==> src/rtl/stim_seq_gen.sv <==
// rtl/stim_seq_gen.sv - table-driven (pattern, duration) stimulus sequencer
// Optional MISR signature over resp enabled by STIM_SEQ_SIG_EN.
module stim_seq_gen #(
    parameter int               WIDTH    = 1,
    parameter int               DEPTH    = 16,
    parameter int               CNT_W    = 8,
    parameter logic [WIDTH-1:0] IDLE_VAL = '0,
    localparam int              AW       = $clog2(DEPTH)
) (
    input  logic             clk,
    input  logic             rst,
    input  logic             wr_en,
    input  logic [AW-1:0]    wr_addr,
    input  logic [WIDTH-1:0] wr_pat,
    input  logic [CNT_W-1:0] wr_dur,
    input  logic [AW:0]      seq_len,
    input  logic             loop,
    input  logic             start,
    input  logic             stop,
    output logic [WIDTH-1:0] stim,
    output logic             busy,
    output logic             done,
    output logic [AW-1:0]    step_idx
`ifdef STIM_SEQ_SIG_EN
    ,
    input  logic [WIDTH-1:0] resp,
    output logic [15:0]      sig
`endif
);

    typedef enum logic [1:0] {S_IDLE, S_RUN, S_DONE} state_t;

    state_t           state;
    logic [WIDTH-1:0] pat_mem [DEPTH];
    logic [CNT_W-1:0] dur_mem [DEPTH];
    logic [CNT_W-1:0] cnt;
    logic [AW:0]      len_q;
    logic             loop_q;

    logic             wr_ok;
    logic             start_ok;
    logic             last;
    logic             adv;
    logic [AW-1:0]    nxt_idx;
    logic [WIDTH-1:0] pat0;
    logic [CNT_W-1:0] dur0;

    function automatic logic [CNT_W-1:0] nz(input logic [CNT_W-1:0] d);
        return (d == '0) ? CNT_W'(1) : d;
    endfunction

    assign wr_ok    = wr_en && (state == S_IDLE) && !rst;
    assign start_ok = (state == S_IDLE) && start && !stop &&
                      (seq_len != '0) && (seq_len <= (AW+1)'(DEPTH));
    assign last     = ({1'b0, step_idx} == (len_q - (AW+1)'(1)));
    assign adv      = (cnt == CNT_W'(1));
    assign nxt_idx  = last ? '0 : step_idx + AW'(1);

    // A write landing on entry 0 in the start cycle must be visible immediately.
    assign pat0 = (wr_ok && wr_addr == '0) ? wr_pat : pat_mem[0];
    assign dur0 = (wr_ok && wr_addr == '0) ? wr_dur : dur_mem[0];

    always_ff @(posedge clk) begin
        if (wr_ok) begin
            pat_mem[wr_addr] <= wr_pat;
            dur_mem[wr_addr] <= wr_dur;
        end
    end

    always_ff @(posedge clk) begin
        if (rst) begin
            state    <= S_IDLE;
            stim     <= IDLE_VAL;
            busy     <= 1'b0;
            done     <= 1'b0;
            step_idx <= '0;
            cnt      <= CNT_W'(1);
            len_q    <= '0;
            loop_q   <= 1'b0;
        end else begin
            case (state)
                S_IDLE: begin
                    done <= 1'b0;
                    if (start_ok) begin
                        state    <= S_RUN;
                        stim     <= pat0;
                        cnt      <= nz(dur0);
                        step_idx <= '0;
                        busy     <= 1'b1;
                        len_q    <= seq_len;
                        loop_q   <= loop;
                    end
                end
                S_RUN: begin
                    if (stop) begin
                        state    <= S_IDLE;
                        stim     <= IDLE_VAL;
                        busy     <= 1'b0;
                        step_idx <= '0;
                    end else if (adv) begin
                        if (last && !loop_q) begin
                            state    <= S_DONE;
                            stim     <= IDLE_VAL;
                            busy     <= 1'b0;
                            done     <= 1'b1;
                            step_idx <= '0;
                        end else begin
                            step_idx <= nxt_idx;
                            stim     <= pat_mem[nxt_idx];
                            cnt      <= nz(dur_mem[nxt_idx]);
                        end
                    end else begin
                        cnt <= cnt - CNT_W'(1);
                    end
                end
                S_DONE: begin
                    done  <= 1'b0;
                    state <= S_IDLE;
                end
                default: state <= S_IDLE;
            endcase
        end
    end

`ifdef STIM_SEQ_SIG_EN
    localparam int RW = (WIDTH < 16) ? WIDTH : 16;
    logic [15:0] resp16;

    assign resp16 = 16'(resp[RW-1:0]);

    // x^16+x^12+x^5+1, shift-left form; holds outside RUN.
    always_ff @(posedge clk) begin
        if (rst || start_ok) begin
            sig <= 16'hFFFF;
        end else if (state == S_RUN) begin
            sig <= {sig[14:0], 1'b0} ^ (sig[15] ? 16'h1021 : 16'h0000) ^ resp16;
        end
    end
`endif

endmodule

==> config.mk <==
export PLATFORM = asap7
export DESIGN_NAME = stim_seq_gen
export DESIGN_NICKNAME = d
export VERILOG_FILES = /design/src/rtl/stim_seq_gen.sv
export SDC_FILE = /design/constraint.sdc
export NUM_CORES = 1
export LEC_CHECK = 0
export BUFFER_PORTS_ARGS = -buffer_cell BUFx2_ASAP7_75t_R
export CORE_AREA = 2.5 2.5 18.6 18.8
export CORNER = WC
export CTS_CLUSTER_DIAMETER = 30
export CTS_CLUSTER_SIZE = 14
export DETAILED_ROUTE_END_ITERATION = 10
export DIE_AREA = 0 0 21.1 21.3
export PLACE_DENSITY = 0.66
export SYNTH_ARGS = -nofsm -noshare
export SYNTH_HDL_FRONTEND = slang
export SYNTH_SLANG_ARGS = --single-unit
==> constraint.sdc <==
# times in ps, capacitances in fF
create_clock -name clk -period 1480 [get_ports clk]
set_input_delay 148 -clock clk [delete_from_list [all_inputs] [get_ports clk]]
set_output_delay 148 -clock clk [all_outputs]
set_load 2 [all_outputs]
==> results.json <==
{
  "status": "completed",
  "netlist_area_um2": 115,
  "cts.path.max_buffers": 2,
  "finalCriticalPeriod_ps": 882,
  "overflow": 0,
  "path_class": "reg -> reg",
  "fmax_mhz": 1130,
  "gp_congestion": 0.561,
  "dp.final_hpwl_um": 1630,
  "period_share": 0.596,
  "hold_buffers": 0,
  "dieArea_um2": 449,
  "relSlewSlack": 0.191,
  "port_buffers": 30,
  "antenna_cells": 0,
  "pin_count": 31,
  "htree_levels": 4,
  "whs_ps": 60.8,
  "coreArea_um2": 255,
  "critPathLaunchType": "flip-flop",
  "drt-vias-per-instance": 7.81,
  "ys_types": 34,
  "grt_max_degree": 33,
  "placed_area_um2": 115,
  "cts_buffers": 17,
  "tns_ps": 0,
  "setup.worst_path.end_class": "flip-flop",
  "setup_viol_count_final": 0,
  "num_vias": 7691,
  "root_buffer": "BUFx4",
  "p_leak_nw": 1410,
  "avgSynthCellArea_um2": 0.131,
  "drive_gt1_frac": 0.260,
  "initial_utilization": 0.450,
  "synth-seq-cells": 167,
  "worstPathMaxFanout": 32,
  "grt_pass1_wl_um": 3710,
  "firstDrtPassIters": 3,
  "grt_pass1_vias": 6699,
  "track_usage": 0.0634,
  "hp-class": "in -> reg",
  "maxCapViolCount": 0,
  "clk_pin_slew_ps": 27,
  "die_h_um": 21.3,
  "vdd_drop_max_uv": 883,
  "rows": 59,
  "seq_area_frac_synth": 0.423,
  "crit_arrival_ps": 984,
  "rsz0062_at_grt": "no",
  "wl_per_cell_um": 2.43,
  "areaGrowthSynthToFinish_pct": 6.01,
  "drt-total-wl_um": 2390,
  "crit_required_ps": 1582,
  "drc": 0,
  "antenna_left": 0,
  "clkLatencyLatePin_ps": 127,
  "finalInstanceArea_um2": 122,
  "layout.nets": 878,
  "ys_warn_count": 1,
  "cts_tree": "done",
  "synthesis.nets": 900,
  "worst_slew_pin_slew_ps": 259,
  "p_per_area_nw_per_um2": 2780,
  "drv_slew": 0,
  "hold_violations": 0,
  "die_x_um": 21.1,
  "total_power_mw": 0.340,
  "clkSinkCount": 167,
  "drt_iter0_markers": 218,
  "cts_setup_buffers": 0,
  "syn-instance-count": 876,
  "clock_skew_ps": 8.33,
  "post_cts_resized": 0
}
-- cells in the mapped netlist (all sizes together) --
| library cell | count | area, um^2 |
|---|---|---|
| AND2 | 26 | 2.27 |
| AND3 | 30 | 2.62 |
| AND4 | 4 | 0.408 |
| AND5 | 4 | 0.467 |
| AO21 | 177 | 15.5 |
| AO221 | 9 | 1.31 |
| AO32 | 1 | 0.117 |
| AOI21 | 8 | 0.933 |
| AOI221 | 1 | 0.204 |
| BUF | 77 | 5.82 |
| DFFHQN | 167 | 48.7 |
| INV | 29 | 1.33 |
| NAND2 | 18 | 1.63 |
| NAND3 | 1 | 0.160 |
| NOR2 | 159 | 14.0 |
| OA21 | 12 | 1.22 |
| OA211 | 44 | 5.13 |
| OA22 | 28 | 4.08 |
| OA222 | 6 | 1.05 |
| OAI21 | 7 | 0.816 |
| OAI22 | 7 | 1.02 |
| OR2 | 27 | 2.36 |
| OR3 | 10 | 0.875 |
| OR4 | 13 | 1.33 |
| OR5 | 1 | 0.117 |
| XNOR2 | 5 | 0.802 |
| XOR2 | 5 | 0.816 |
-- sequential cells by signal (all words and copies together), names as in the netlist --
| register | count |
|---|---|
| busy | 1 |
| cnt | 8 |
| done | 1 |
| dur_mem | 128 |
| len_q | 5 |
| loop_q | 1 |
| pat_mem | 16 |
| state | 2 |
| step_idx | 4 |
| stim | 1 |
-- cell usage in the layout (no fill, tap or decap), types with 3 or more instances in the layout --
master,n
NAND2x1,17
AO21x1,177
AND4x1,4
OR2x2,27
BUFx2,36
OA22x2,28
DFFHQNx1,167
OR4x1,13
AOI21x1,8
AND5x1,4
OR3x1,10
OAI22x1,7
XOR2x2,4
OAI21x1,7
AND2x2,26
XNOR2x2,5
AND3x1,30
AO221x1,9
BUFx10,16
OA222x2,6
OA21x2,12
INVx5,4
BUFx24,3
NOR2x1,158
OA211x2,44
INVx1,26
INVx6,3
-- cells by family after synthesis --
logic type / share of synthesized area
xor gates and xnor gates: 0.0141
and+or+nand+nor: 0.228
buffers and inverters: 0.0621
AOI/OAI and AO/OA: 0.273
DFF: 0.423
-- worst paths after layout --
check	start	end	slack, ps	cells past startpoint
worst max-delay path	step_idx[0]	cnt[2]	598	11
worst min-delay path	rst	cnt[2]	61	2
worst max register to register	step_idx[0]	cnt[2]	598	11
worst min register to register	stim	stim	101	3
-- cell type report --
| cell class | count | area [um^2] |
|---|---|---|
| multi-input cells | 603 | 59.2 |
| flip-flops and latches | 167 | 48.7 |
| clock inverters | 10 | 1.75 |
| clock buffers | 22 | 4.91 |
| repair buffers | 36 | 2.62 |
| fillers | 1306 | 134 |
| inverters | 29 | 1.33 |
| well taps | 118 | 3.44 |
-- critical path, cell delays in order, from the launching register on --
cell	delay, ps
DFFHQNx1	180
INVx1	77
OR3x1	59
AND2x2	33
AOI221x1	23
BUFx2	100
NOR2x2	109
OA211x2	79
OR4x1	66
OA211x2	51
OR3x1	48
AOI21x1	18
-- per-stage QoR --
| step | util | cells | worst slack (ps) |
|---|---|---|---|
| 6_report | 0.477 | 985 | 598 |
| 5_1_grt | 0.477 | 985 | 567 |
| 4_1_cts | 0.477 | 985 | 594 |
| 3_5_place_dp | 0.451 | 953 | 601 |
| 3_3_place_gp | 0.451 | 953 | 618 |
| 2_1_floorplan | - | 876 | 792 |
-- routing by layer --
| layer | part of all wire | global-route usage | routed length [um] |
|---|---|---|---|
| M7 | 0 | 0 | 0 |
| M6 | 0 | 0 | 0 |
| M5 | 0.014 | 0.0119 | 33 |
| M4 | 0.082 | 0.0176 | 196 |
| M3 | 0.47 | 0.123 | 1130 |
| M2 | 0.43 | 0.156 | 1030 |
-- where the power goes --
group	total (mW)	internal (mW)	switching [mW]
Combinational	0.0731	0.0445	0.0279
Sequential	0.163	0.145	0.0171
Clock	0.103	0.0589	0.0444
Power figures use the tool's default switching activity.
